### config.mk
export PLATFORM = asap7
export DESIGN_NAME = clk_pulse_scheduler
export DESIGN_NICKNAME = d
export VERILOG_FILES = /design/src/rtl/clk_pulse_scheduler.sv
export SDC_FILE = /design/constraint.sdc
export NUM_CORES = 1
export LEC_CHECK = 0
export BUFFER_PORTS_ARGS = -buffer_cell BUFx2_ASAP7_75t_R
export CAP_MARGIN = 20
export CORE_AREA = 1 1 9.4 13.8
export CORNER = TC
export DETAILED_ROUTE_END_ITERATION = 7
export DIE_AREA = 0 0 10.4 14.8
export PLACE_DENSITY_LB_ADDON = 0.12
export SETUP_SLACK_MARGIN = 40.0
export SLEW_MARGIN = 10
export SYNTH_ARGS = -nofsm -noshare
export SYNTH_HDL_FRONTEND = slang
export SYNTH_SLANG_ARGS = --single-unit
### constraint.sdc
# times in ps, capacitances in fF
create_clock -name clk -period 510 [get_ports clk]
set_input_delay 102 -clock clk [delete_from_list [all_inputs] [get_ports clk]]
set_output_delay 102 -clock clk [all_outputs]
set_load 2 [all_outputs]
### src/rtl/clk_pulse_scheduler.sv
// clk_pulse_scheduler: sequences a programmable gated clock/pulse burst from a latched config.
module clk_pulse_scheduler #(
    parameter int CNT_W   = 16,
    parameter int BURST_W = 8
) (
    input  logic               clk,
    input  logic               rst,
    input  logic               cfg_valid,
    output logic               cfg_ready,
    input  logic [CNT_W-1:0]   cfg_half_period,
    input  logic               cfg_start_value,
    input  logic [BURST_W-1:0] cfg_burst,
    input  logic               start,
    input  logic               stop,
    output logic               gen_out,
    output logic               tick,
    output logic               busy,
    output logic               done,
    output logic [CNT_W-1:0]   edge_count
);
    typedef enum logic [1:0] {IDLE, RUN, DONE} state_t;
    state_t state, state_n;
    logic [CNT_W-1:0]   half, half_n, cnt, cnt_n, edge_n, cfg_half;
    logic [BURST_W-1:0] burst, burst_n, left, left_n;
    logic               sv, sv_n, gen_n, tick_n;
    assign cfg_half = (cfg_half_period == '0) ? CNT_W'(1) : cfg_half_period;
    // A finished burst is retired one cycle after its last toggle so that toggle stays visible.
    always_comb begin
        state_n = state;
        half_n  = half;
        sv_n    = sv;
        burst_n = burst;
        cnt_n   = cnt;
        left_n  = left;
        gen_n   = gen_out;
        tick_n  = 1'b0;
        edge_n  = edge_count;
        case (state)
            IDLE: begin
                if (cfg_valid) begin
                    half_n  = cfg_half;
                    sv_n    = cfg_start_value;
                    burst_n = cfg_burst;
                end
                if (start && !stop) begin
                    state_n = RUN;
                    gen_n   = sv_n;
                    cnt_n   = half_n - CNT_W'(1);
                    left_n  = burst_n;
                    edge_n  = '0;
                end
            end
            RUN: begin
                if (stop || (burst != '0 && left == '0)) begin
                    state_n = DONE;
                    gen_n   = 1'b0;
                end else if (cnt != '0) begin
                    cnt_n = cnt - CNT_W'(1);
                end else begin
                    gen_n  = !gen_out;
                    tick_n = 1'b1;
                    edge_n = edge_count + CNT_W'(1);
                    cnt_n  = half - CNT_W'(1);
                    left_n = (burst != '0) ? left - BURST_W'(1) : left;
                end
            end
            default: begin
                state_n = IDLE;
                gen_n   = 1'b0;
            end
        endcase
    end
    always_ff @(posedge clk) begin
        if (rst) begin
            state      <= IDLE;
            half       <= CNT_W'(1);
            sv         <= 1'b0;
            burst      <= '0;
            cnt        <= '0;
            left       <= '0;
            gen_out    <= 1'b0;
            tick       <= 1'b0;
            busy       <= 1'b0;
            done       <= 1'b0;
            cfg_ready  <= 1'b1;
            edge_count <= '0;
        end else begin
            state      <= state_n;
            half       <= half_n;
            sv         <= sv_n;
            burst      <= burst_n;
            cnt        <= cnt_n;
            left       <= left_n;
            gen_out    <= gen_n;
            tick       <= tick_n;
            busy       <= (state_n == RUN);
            done       <= (state_n == DONE);
            cfg_ready  <= (state_n == IDLE);
            edge_count <= edge_n;
        end
    end
endmodule

==> impl_results.md, run 1 <==
- M4 Routed Length: 107 um
- P per Cell Area: 6710 mW/mm2
- Tot Pwr: about 450 uW
- CTS Buf Count: 9
- Finish-stage setup viols: 0
- 1st-pass router iterations: 4
- Gp weighted congestion: 0.527
- Main combinational cell family by area after synthesis: compound AO/OA/AOI/OAI gates
- Avg Synthesized Cell Area: 0.126 um2
- Top_reg_cell synth: DFFHQNx1
- Cells after Synth: 485
- CTS tree: done
- Hold_buf cts: 0
- Post-synthesis sequential area ratio: around 34%
- DRC: 0
- Post-CTS sizing: 0
- Post-synthesis xor/xnor area fraction: 2.37%
- Maximum clock frequency: 2280 MHz
- CTS H-tree lvls: 3
- Critical path class: reg -> reg
- DRT Wirelength: 1.23 mm
- Worst relative slew slack: between 50% and 60%
- Final hold slack: roughly 63 ps
- Die height: 14.8 um
- Least-Margin Pin Slew: 143 ps
- Setup Fix Bufs, Post-CTS: 0
- Data required time of the critical path: 561 ps
- Reg2reg path depth: 8
- Synth Net Count: 515
- Slew Limit Fails: 0
- Post-synthesis instance area: 60.9 um2
- Number of antenna-violating nets in the routed design: 0
- Compound-gate portion of the synthesized area: 29.8%
- Reg2Reg Setup Slack: approximately 70 ps
- Outcome: complete, no violations
- Sw Pwr: approximately 150 uW
- Internal power: 303 uW
- Capturing point of the worst reg2reg path: cnt[7]$_SDFFE_PP0P_
- Share of post-route cells with drive strength above 1: 32.0%
- Unrepaired setup endpoints after global routing: no
- Final hold viol count: 0
- Synthesis-to-finish area growth: 10.3%
- Placed cell area: 65.4 um2
- Wire length on M2: 455 um
- Clock power share: 26.8%
- Detailed Place HPWL: approximately 900 um
- Max Root-Sink Buffers: 2
- Sequential power share: 43.0%
- Initial DRC Count: 118
- Nets@finish: roughly 550
- Grt ovf: 0
- Vias: 4546
- Wirelength per Cell: 1.98 um
- Post-Layout Inst Area: 67.2 um2
- Setup TNS: 0 ps
- Rows: 47
- Largest net degree at the start of global routing: 34
- Period Utilization, post-route: 86.0%
- Core ar.: 106 um2
- Final Skew: 4.73 ps
- Commonest non-fill, non-tap cell in the layout: DFFHQNx1
- Yosys cell types: 38
- Die area: 154 um2
- # diodes: 0
- Worst setup EP type: flop
- Max-cap violations: 0
- Fin crit period: 439 ps
- Hold WC Path Type: reg -> reg
- Vias in the first global route: 4321
- Adder-cell share of the synthesized area: 0%
- Synth warn: 1
- DR WL M3: ~630 um
- Top Ports: 51
- WP data arrival: 490 ps
- Combinational share of power: a little under a third
- Post-synthesis register bit count: 70
- CTS root buf: BUFx4
- I/O Buffers: 50
- Clk sink count: 70
- Chip width: between 10 and 15 um
- Worst-skew pair later-pin latency: roughly 64 ps
- Reg clk slew, reported paths: 24 ps
- FFs w/ async S/R, synth: 0%
- Worst Hold Launch: edge_count[12]$_SDFFE_PP0P_
- Tot GR Track Use: between 10% and 20%
- Leakage power total: 0.0567 uW
- Worst-path fanout max: 18
- Initial Utilization: 57.4%
- Worst hold stages: 1
- Switching Share: between 30 and 40%
- Hold EP: edge_count[12]$_SDFFE_PP0P_
- Max VDD drop: 2.36 mV
- Launching point of the worst reg2reg path: busy$_SDFF_PP0_
- Crit start category: flop
- Simple-gate share of the synthesized area: 26.3%
- Commonest cells after routing, fill and taps aside: 70 x DFFHQNx1, 51 x INVx1, 51 x BUFx2
- Vias per cell: 7.34
- First-pass GRT wire length: 2.00 mm
critical path, stage by stage, from the launching register on:
cell,delay (ps)
DFFHQNx1,79
INVx5,22
NAND2x2,31
OA21x2,58
AO221x1,48
OR3x2,45
NOR3x1,64
AND5x1,54
AO221x1,22
stage by stage:
stage / std cells / setup slack, ps / util [%]
4_1_cts: 619 / 74.3 / 63.3
6_report: 619 / 71.4 / 63.3
2_1_floorplan: 485 / 102 / -
5_1_grt: 619 / 58.5 / 63.3
3_5_place_dp: 604 / 52.6 / 61.6
3_3_place_gp: 604 / 57.9 / 61.6
cell usage after synthesis, types with 2 or more instances:
cell,n,share of area [%]
AOI211x1,3,0.86
NOR2x1,34,4.9
OA222x2,2,0.57
OAI21x1,9,1.7
AND4x1,11,1.8
OA211x2,31,5.9
INVx1,51,3.7
NAND2x1,28,4.0
XNOR2x2,7,1.8
BUFx3,4,0.57
AOI221x1,9,3.0
AND2x2,18,2.6
AO32x1,3,0.57
XOR2x2,2,0.53
AO21x1,40,5.7
AO222x2,2,0.57
AOI21x1,14,2.7
OR2x2,9,1.3
OR3x1,23,3.3
AO221x1,13,3.1
NOR3x1,5,1.3
AO22x1,3,0.65
BUFx2,26,3.1
OR4x1,11,1.8
BUFx6f,2,0.48
OA31x2,2,0.72
OR5x1,3,0.57
DFFHQNx1,70,34
OA21x2,17,2.8
AND5x1,4,0.77
AND3x1,22,3.2
routing by layer:
layer	GRT usage [%]	share of wire, %	vias to the layer above
M4	2.69	8.7	37
M7	0	0	-
M2	21.7	37	2448
M3	20.8	51	247
M1	-	-	1814
M6	0	0	0
M5	3.25	2.9	0
power groups by stage:
stage	combinational [uW]	clock [uW]	sequential [uW]
floorplan	121	0	198
global placement	133	0	200
detailed placement	135	0	200
CTS	135	121	194
global route	142	126	195
finish	136	121	194
worst max-delay path by stage:
stage,from,end,slack [ps]
finish,busy$_SDFF_PP0_,cnt[7]$_SDFFE_PP0P_,71
CTS,busy$_SDFF_PP0_,cnt[7]$_SDFFE_PP0P_,74
floorplan,cfg_valid,cnt[15]$_SDFFE_PP0P_,102
global route,busy$_SDFF_PP0_,cnt[11]$_SDFFE_PP0P_,59
global placement,cfg_valid,cnt[7]$_SDFFE_PP0P_,58
detailed placement,cfg_valid,cnt[7]$_SDFFE_PP0P_,53
registers in the layout (all words and copies together) (netlist names):
signal,cells
done,1
edge_count,16
left,8
gen_out,1
tick,1
sv,1
burst,8
cfg_ready,1
cnt,16
busy,1
half,16
cell type report:
type,count,area (um2)
clock buffer,13,1.66
clock inverter,2,0.146
fill,582,39.0
inverter,53,2.39
multi-input combinational,330,35.6
sequential,70,20.4
tap,94,2.74
timing repair buffer,57,4.26
kinds of logic (layout without fill, tap and decap cells):
| group | Yosys count | in the layout |
|---|---|---|
| XOR/XNOR | 9 | 9 |
| flip-flops | 70 | 70 |
| AO/OA/AOI/OAI | 150 | 150 |
| buffers and inverters | 85 | 125 |
| AND/OR/NAND/NOR | 171 | 171 |
(Power assumes the default switching activity.)
==> inputs of run 2 (changes only) <==
Settings changed: CELL_PAD_IN_SITES_DETAIL_PLACEMENT set to 1, CELL_PAD_IN_SITES_GLOBAL_PLACEMENT set to 2, CORE_AREA 1 1 9.4 13.8 to 1.5 1.5 11.7 17, CTS_BUF_LIST set to BUFx8_ASAP7_75t_R, DIE_AREA 0 0 10.4 14.8 to 0 0 13.2 18.5.
==> impl_results.md, run 2 (same netlist as run 1, synthesis figures left out) <==
- Outcome: complete, no violations (unchanged)
- I/O Buffers: 50 (unchanged)
- Initial DRC Count: 182 (was 118)
- Reg2Reg Setup Slack: 69 ps (was 71 ps)
- Synthesis-to-finish area growth: 11.8% (was 10.3%)
- Worst setup margin: 68.7 ps (was 71.4 ps)
- Launching point of the worst reg2reg path: busy$_SDFF_PP0_ (unchanged)
- Critical path class: reg -> reg (unchanged)
- CTS tree: done (unchanged)
- Setup Fix Bufs, Post-CTS: 0 (unchanged)
- Setup TNS: 0 ps (unchanged)
- DRC: 0 (unchanged)
- Commonest non-fill, non-tap cell in the layout: DFFHQNx1 (unchanged)
- Dpl ws: 48.5 ps (was 52.6 ps)
- Hold_buf cts: 0 (unchanged)
- # diodes: 0 (unchanged)
- WP data arrival: 482 ps (was 490 ps)
- Final hold viol count: 0 (unchanged)
- Post-CTS sizing: 0 (unchanged)
- P per Cell Area: 6830 mW/mm2 (was 6710 mW/mm2)
- Biggest regs: cnt: 16 flops, edge_count: 16 flops, half: 16 flops (unchanged)
- Rows: 56 (was 47)
- Vias in the first global route: 4492 (was 4321)
- Worst-path fanout max: 18 (unchanged)
- Largest net degree at the start of global routing: 34 (unchanged)
- Initial Utilization: 39.7% (was 57.4%)
- Chip width: 13.2 um (was 10.4 um)
- Top Ports: 51 (unchanged)
- CTS root buf: BUFx8 (was BUFx4)
- Detailed Place HPWL: 1.08 mm (was 918 um)
- Vias per cell: 7.19 (was 7.34)
- Data required time of the critical path: 551 ps (was 561 ps)
- Least-Margin Pin Slew: 190 ps (was 143 ps)
- Nets@finish: 552 (was 551)
- Gp weighted congestion: 0.532 (was 0.527)
- Sw Pwr: 152 uW (was 147 uW)
- Max-cap violations: 0 (unchanged)
- Filler Cell Count: 1017 (was 582)
- Switching Share: 32.8% (was 32.7%)
- Maximum clock frequency: 2270 MHz (was 2280 MHz)
- Slew Limit Fails: 0 (unchanged)
- Worst-skew pair later-pin latency: 55 ps (was 64 ps)
- Share of post-route cells with drive strength above 1: 31.9% (was 32.0%)
- Clk sink count: 70 (unchanged)
- Combinational share of power: 29.6% (was 30.2%)
- Last element of the critical path: cnt[7]$_SDFFE_PP0P_ (unchanged)
- Worst relative slew slack: 40.6% (was 55.4%)
- CTS H-tree lvls: 3 (unchanged)
- Worst hold stages: 1 (unchanged)
- Layout Utilization: 44.4% (was 63.3%)
- Crit start category: flop (unchanged)
- Final Skew: 4.38 ps (was 4.73 ps)
- Vias: 4597 (was 4546)
- Core ar.: 153 um2 (was 106 um2)
- Leakage power total: 0.0572 uW (was 0.0567 uW)
- Fin crit period: 441 ps (was 439 ps)
- Worst setup EP type: flop (unchanged)
- Sequential power share: 42.0% (was 43.0%)
- Wirelength per Cell: 2.27 um (was 1.98 um)
- Reg2reg path depth: 8 (unchanged)
- Max VDD drop: 1.99 mV (was 2.36 mV)
- CTS Buf Count: 9 (unchanged)
- Max Root-Sink Buffers: 2 (unchanged)
- Hold WC Path Type: reg -> reg (unchanged)
- Reg clk slew, reported paths: 15 ps (was 24 ps)
- Finish-stage setup viols: 0 (unchanged)
- Internal power: 313 uW (was 303 uW)
- Tot GR Track Use: 7.30% (was 10.0%)
- DRT Wirelength: 1.45 mm (was 1.23 mm)
- Capturing point of the worst reg2reg path: cnt[7]$_SDFFE_PP0P_ (unchanged)
- Die area: 244 um2 (was 154 um2)
- Grt ovf: 0 (unchanged)
- Number of antenna-violating nets in the routed design: 0 (unchanged)
- Commonest cells after routing, fill and taps aside: 70 x DFFHQNx1, 53 x INVx1, 50 x BUFx2 (was 70 x DFFHQNx1, 51 x INVx1, 51 x BUFx2)
- Unrepaired setup endpoints after global routing: no (unchanged)
- Critical Path Start: busy$_SDFF_PP0_ (unchanged)
- Die height: 18.5 um (was 14.8 um)
- Period Utilization, post-route: 86.5% (was 86.0%)
- 1st-pass router iterations: 4 (unchanged)
- First-pass GRT wire length: 2.33 mm (was 2.00 mm)
- Clock power share: 28.4% (was 26.8%)
## run 2: how the worst min path moves through the flow
| stage | startpoint | slack, ps | to |
|---|---|---|---|
| final | edge_count[12]$_SDFFE_PP0P_ | 64 | edge_count[12]$_SDFFE_PP0P_ |
| after global routing | edge_count[12]$_SDFFE_PP0P_ | 69 | edge_count[12]$_SDFFE_PP0P_ |
| after CTS | edge_count[12]$_SDFFE_PP0P_ | 65 | edge_count[12]$_SDFFE_PP0P_ |
| after detailed placement | edge_count[12]$_SDFFE_PP0P_ | 64 | edge_count[12]$_SDFFE_PP0P_ |
| after global placement | edge_count[12]$_SDFFE_PP0P_ | 63 | edge_count[12]$_SDFFE_PP0P_ |
| after floorplan | edge_count[12]$_SDFFE_PP0P_ | 60 | edge_count[12]$_SDFFE_PP0P_ |
## run 2: worst max-delay path: stages, from the launching register on
cell	delay, ps
DFFHQNx1	77
INVx5	22
NAND2x2	31
OA21x2	58
AO221x1	49
OR3x2	45
NOR3x1	65
AND5x1	54
AO221x1	22
## run 2: cell type report
class                           count  area (um2)  share of cell area (%)
Timing Repair Buffer               58        4.34                    6.38
Inverter                           53        2.39                    3.51
Tap cell                          112        3.27                    4.80
Sequential cell                    70        20.4                    30.0
Clock buffer                       10        1.75                    2.57
Clock inverter                      6       0.350                   0.514
Multi-Input combinational cell    330        35.6                    52.2
## run 2: stage by stage
| stage | cells | hold slack (ps) | instance area [um2] | total power [uW] |
|---|---|---|---|---|
| 3_3_place_gp | 623 | 62.5 | 66.0 | 337 |
| 5_1_grt | 639 | 68.9 | 68.1 | 481 |
| 2_1_floorplan | 485 | 60.0 | 60.9 | 319 |
| 4_1_cts | 639 | 65.1 | 68.1 | 468 |
| 3_5_place_dp | 623 | 64.5 | 66.0 | 338 |
| 6_report | 639 | 63.8 | 68.1 | 465 |
## run 2: power groups by stage
stage                     Clock (uW)  Combinational (uW)  Sequential, uW
after floorplan                    0                 121             198
after global placement             0                 137             201
after detailed placement           0                 138             201
after CTS                        134                 138             196
after global routing             140                 145             196
final                            132                 138             195
## run 2: routing by layer
metal / vias up / wire, um / global-route usage (%) / share of wire [%]
M7: - / 0 / 0 / 0
M6: 0 / 0 / 0 / 0
M5: 0 / 36 / 2.13 / 2.5
M4: 27 / 64 / 1.79 / 4.4
M3: 163 / 717 / 14.8 / 49
M2: 2590 / 634 / 16.6 / 44
M1: 1817 / - / - / -
==> inputs of run 3 (changes only) <==
Settings changed: ABC_AREA set to 1, CORE_AREA 1.5 1.5 11.7 17 to 1.5 1.5 12.9 18.8, DIE_AREA 0 0 13.2 18.5 to 0 0 14.4 20.3.
==> impl_results.md, run 3 <==
- Internal power: 307 uW (was 313 uW)
- Initial Utilization: 38.6% (was 39.7%)
- First-pass GRT wire length: 2.78 mm (was 2.33 mm)
- Share of post-route cells with drive strength above 1: 24.5% (was 31.9%)
- Commonest non-fill, non-tap cell in the layout: NOR2x1 (was DFFHQNx1)
- Synthesis-to-finish area growth: 9.41% (was 11.8%)
- Synth Net Count: 684 (was 515)
- Switching Share: 37.0% (was 32.8%)
- Grt ovf: 0 (unchanged)
- Least-Margin Pin Slew: 230 ps (was 190 ps)
- Setup Fix Bufs, Post-CTS: 0 (unchanged)
- Crit-path slowest cell: INVx2 (was DFFHQNx1)
- DRC: 0 (unchanged)
- CTS H-tree lvls: 3 (unchanged)
- Fin crit period: 412 ps (was 441 ps)
- Vias per cell: 6.50 (was 7.19)
- CTS Buf Count: 9 (unchanged)
- Post-CTS sizing: 0 (unchanged)
- Data required time of the critical path: 551 ps (about the same)
- Final Skew: 3.41 ps (was 4.38 ps)
- P per Cell Area: 5980 mW/mm2 (was 6830 mW/mm2)
- Filler Cell Count: 1351 (was 1017)
- Max Root-Sink Buffers: 2 (unchanged)
- Worst hold stages: 2 (was 1)
- Avg Synthesized Cell Area: 0.114 um2 (was 0.126 um2)
- # diodes: 0 (unchanged)
- Post-synthesis register bit count: 70 (unchanged)
- Initial DRC Count: 57 (was 182)
- Detailed Place HPWL: 1.34 mm (was 1.08 mm)
- Yosys cell types: 32 (was 38)
- Maximum clock frequency: 2430 MHz (was 2270 MHz)
- Synth warn: 1 (unchanged)
- Slew Limit Fails: 0 (unchanged)
- Reg clk slew, reported paths: 16 ps (was 15 ps)
- Dpl ws: 92.6 ps (was 48.5 ps)
- Post-synthesis sequential area ratio: 27.4% (was 33.5%)
- Sequential power share: 40.1% (was 42.0%)
- Critical path class: reg -> reg (unchanged)
- Critical Path Stages: 9 (was 8)
- Most common cell in the netlist: NOR2x1 (was DFFHQNx1)
- Synth area leader: DFFHQNx1 (unchanged)
- Unrepaired setup endpoints after global routing: no (unchanged)
- Post-synthesis instance area: 74.5 um2 (was 60.9 um2)
- CTS root buf: BUFx8 (unchanged)
- Leakage power total: 0.0650 uW (was 0.0572 uW)
- Worst relative slew slack: 28.2% (was 40.6%)
- Commonest cells after routing, fill and taps aside: 78 x NOR2x1, 77 x AO21x1, 76 x INVx1 (was 70 x DFFHQNx1, 53 x INVx1, 50 x BUFx2)
- Gp weighted congestion: 0.524 (was 0.532)
- Worst setup margin: 97.7 ps (was 68.7 ps)
- Top cells by count, synth: 78 x NOR2x1, 77 x AO21x1, 75 x NAND2x1 (was 70 x DFFHQNx1, 51 x INVx1, 40 x AO21x1)
- Biggest regs: cnt: 16 flops, edge_count: 16 flops, half: 16 flops (unchanged)
- Worst-path fanout max: 24 (was 18)
- Number of antenna-violating nets in the routed design: 0 (unchanged)
- Clock power share: 27.3% (was 28.4%)
- Tot GR Track Use: 7.46% (was 7.30%)
- Nets@finish: 716 (was 552)
- Combinational share of power: 32.6% (was 29.6%)
- Max-cap violations: 0 (unchanged)
- Rows: 63 (was 56)
- 1st-pass router iterations: 2 (was 4)
- Synth area leaders: DFFHQNx1 27%, AOI21x1 11%, NOR2x1 9.2% (was DFFHQNx1 34%, OA211x2 5.9%, AO21x1 5.7%)
- Crit start category: flop (unchanged)
- Hold WC Path Type: reg -> reg (unchanged)
- Cells after Synth: 654 (was 485)
- Hold_buf cts: 0 (unchanged)
- Worst path buffer plus inverter count: 3 (was 1)
- Largest net degree at the start of global routing: 46 (was 34)
- Vias in the first global route: 5572 (was 4492)
- Cell family with most CP delay: buffers and inverters (was simple AND/OR/NAND/NOR gates)
- Core ar.: 193 um2 (was 153 um2)
- Crit path cell chain: INVx3 > NOR2x2 > INVx2 > NOR2x2 > INVx3 > AND2x2 > OA21x2 > OAI21x1 > AOI21x1 (was INVx5 > NAND2x2 > OA21x2 > AO221x1 > OR3x2 > NOR3x1 > AND5x1 > AO221x1)
- Worst-skew pair later-pin latency: 55 ps (about the same)
- Max VDD drop: 1.94 mV (was 1.99 mV)
- Sw Pwr: 181 uW (was 152 uW)
- Outcome: complete, no violations (unchanged)
- Crit path largest cell delay: 73 ps (was 77 ps)
- FFs w/ async S/R, synth: 0% (unchanged)
- Worst setup EP type: flop (unchanged)
- Die area: 292 um2 (was 244 um2)
- I/O Buffers: 50 (unchanged)
- Top Ports: 51 (unchanged)
- Reg2reg path depth: 9 (was 8)
- WP data arrival: 453 ps (was 482 ps)
- Final hold viol count: 0 (unchanged)
- Wirelength per Cell: 2.15 um (was 2.27 um)
- Die height: 20.3 um (was 18.5 um)
- Vias: 5313 (was 4597)
- Finish-stage setup viols: 0 (unchanged)
- Clk sink count: 70 (unchanged)
- Top_reg_cell synth: DFFHQNx1 (unchanged)
- Period Utilization, post-route: 80.8% (was 86.5%)
- Chip width: 14.4 um (was 13.2 um)
- DRT Wirelength: 1.76 mm (was 1.45 mm)
- Setup TNS: 0 ps (unchanged)
- Post-synth top area share: 27.4% (was 33.5%)
- CTS tree: done (unchanged)
## run 3: cell count changes after synthesis, sizes merged, moves of 9 or more
| cell | before | now |
|---|---|---|
| INV | 53 | 82 |
| NAND2 | 29 | 85 |
| AO21 | 40 | 77 |
| OA211 | 31 | 5 |
| OR3 | 24 | 8 |
| AO221 | 13 | 0 |
| AOI21 | 14 | 71 |
| OR4 | 11 | 1 |
| NOR2 | 34 | 89 |
| OAI21 | 9 | 20 |
| OA21 | 17 | 39 |
| AOI221 | 9 | 0 |
## run 3: tightest hold or removal path, stage by stage, from the launching register on
cell      delay, ps
DFFHQNx1         54
AOI21x1          15
AOI21x1           9
## run 3: cell families (layout without fill, tap and decap cells)
family | after synthesis | count (layout) | share of synthesized area, %
AOI/OAI and AO/OA | 216 | 216 | 30.2
xor gates and xnor gates | 10 | 10 | 2.17
buffers and inverters | 117 | 154 | 9.00
DFF | 70 | 70 | 27.4
and+or+nand+nor | 241 | 241 | 31.3
## run 3: layout make-up
class	count	area, um2	area share [%]
Inverter	82	3.73	4.58
Tap cell	126	3.67	4.51
Sequential cell	70	20.4	25.0
Clock inverter	7	0.510	0.626
Timing Repair Buffer	56	4.23	5.19
Multi-Input combinational cell	467	47.4	58.1
Clock buffer	9	1.57	1.93
## run 3: per-layer routing
metal  vias to the layer above  routed length, um  global-route usage (%)  part of all wire [%]
M7                           -                  0                       0                     0
M6                           0                  0                       0                     0
M5                           0                 44                    1.97                   2.5
M4                          39                 59                    1.58                   3.4
M3                         118               1030                    18.2                    58
M2                        2966                629                    13.8                    36
M1                        2190                  -                       -                     -
## run 3: power groups by stage
stage / Sequential, uW / Clock [uW] / Combinational, uW
final: 196 / 133 / 159
after global routing: 196 / 141 / 168
after CTS: 196 / 135 / 160
after detailed placement: 201 / 0 / 160
after global placement: 201 / 0 / 159
after floorplan: 199 / 0 / 143
## run 3: stage by stage
stage / hold slack (ps) / area (um2) / util, % / power [uW] / cells
after global placement: 63.4 / 79.4 / 41.2 / 360 / 801
after global routing: 67.8 / 81.5 / 42.3 / 505 / 817
after CTS: 65.2 / 81.5 / 42.3 / 492 / 817
final: 65.2 / 81.5 / 42.3 / 488 / 817
after detailed placement: 64.9 / 79.4 / 41.2 / 361 / 801
after floorplan: 61.8 / 74.5 / - / 342 / 654
## run 3: path summary, 6_finish.rpt
| path | from | endpoint | slack, ps |
|---|---|---|---|
| max | done$_SDFF_PP0_ | left[1]$_SDFFE_PP0P_ | 98 |
| min | gen_out$_SDFFE_PP0P_ | gen_out$_SDFFE_PP0P_ | 65 |
| max reg2reg | done$_SDFF_PP0_ | left[1]$_SDFFE_PP0P_ | 98 |
| min reg2reg | gen_out$_SDFFE_PP0P_ | gen_out$_SDFFE_PP0P_ | 65 |
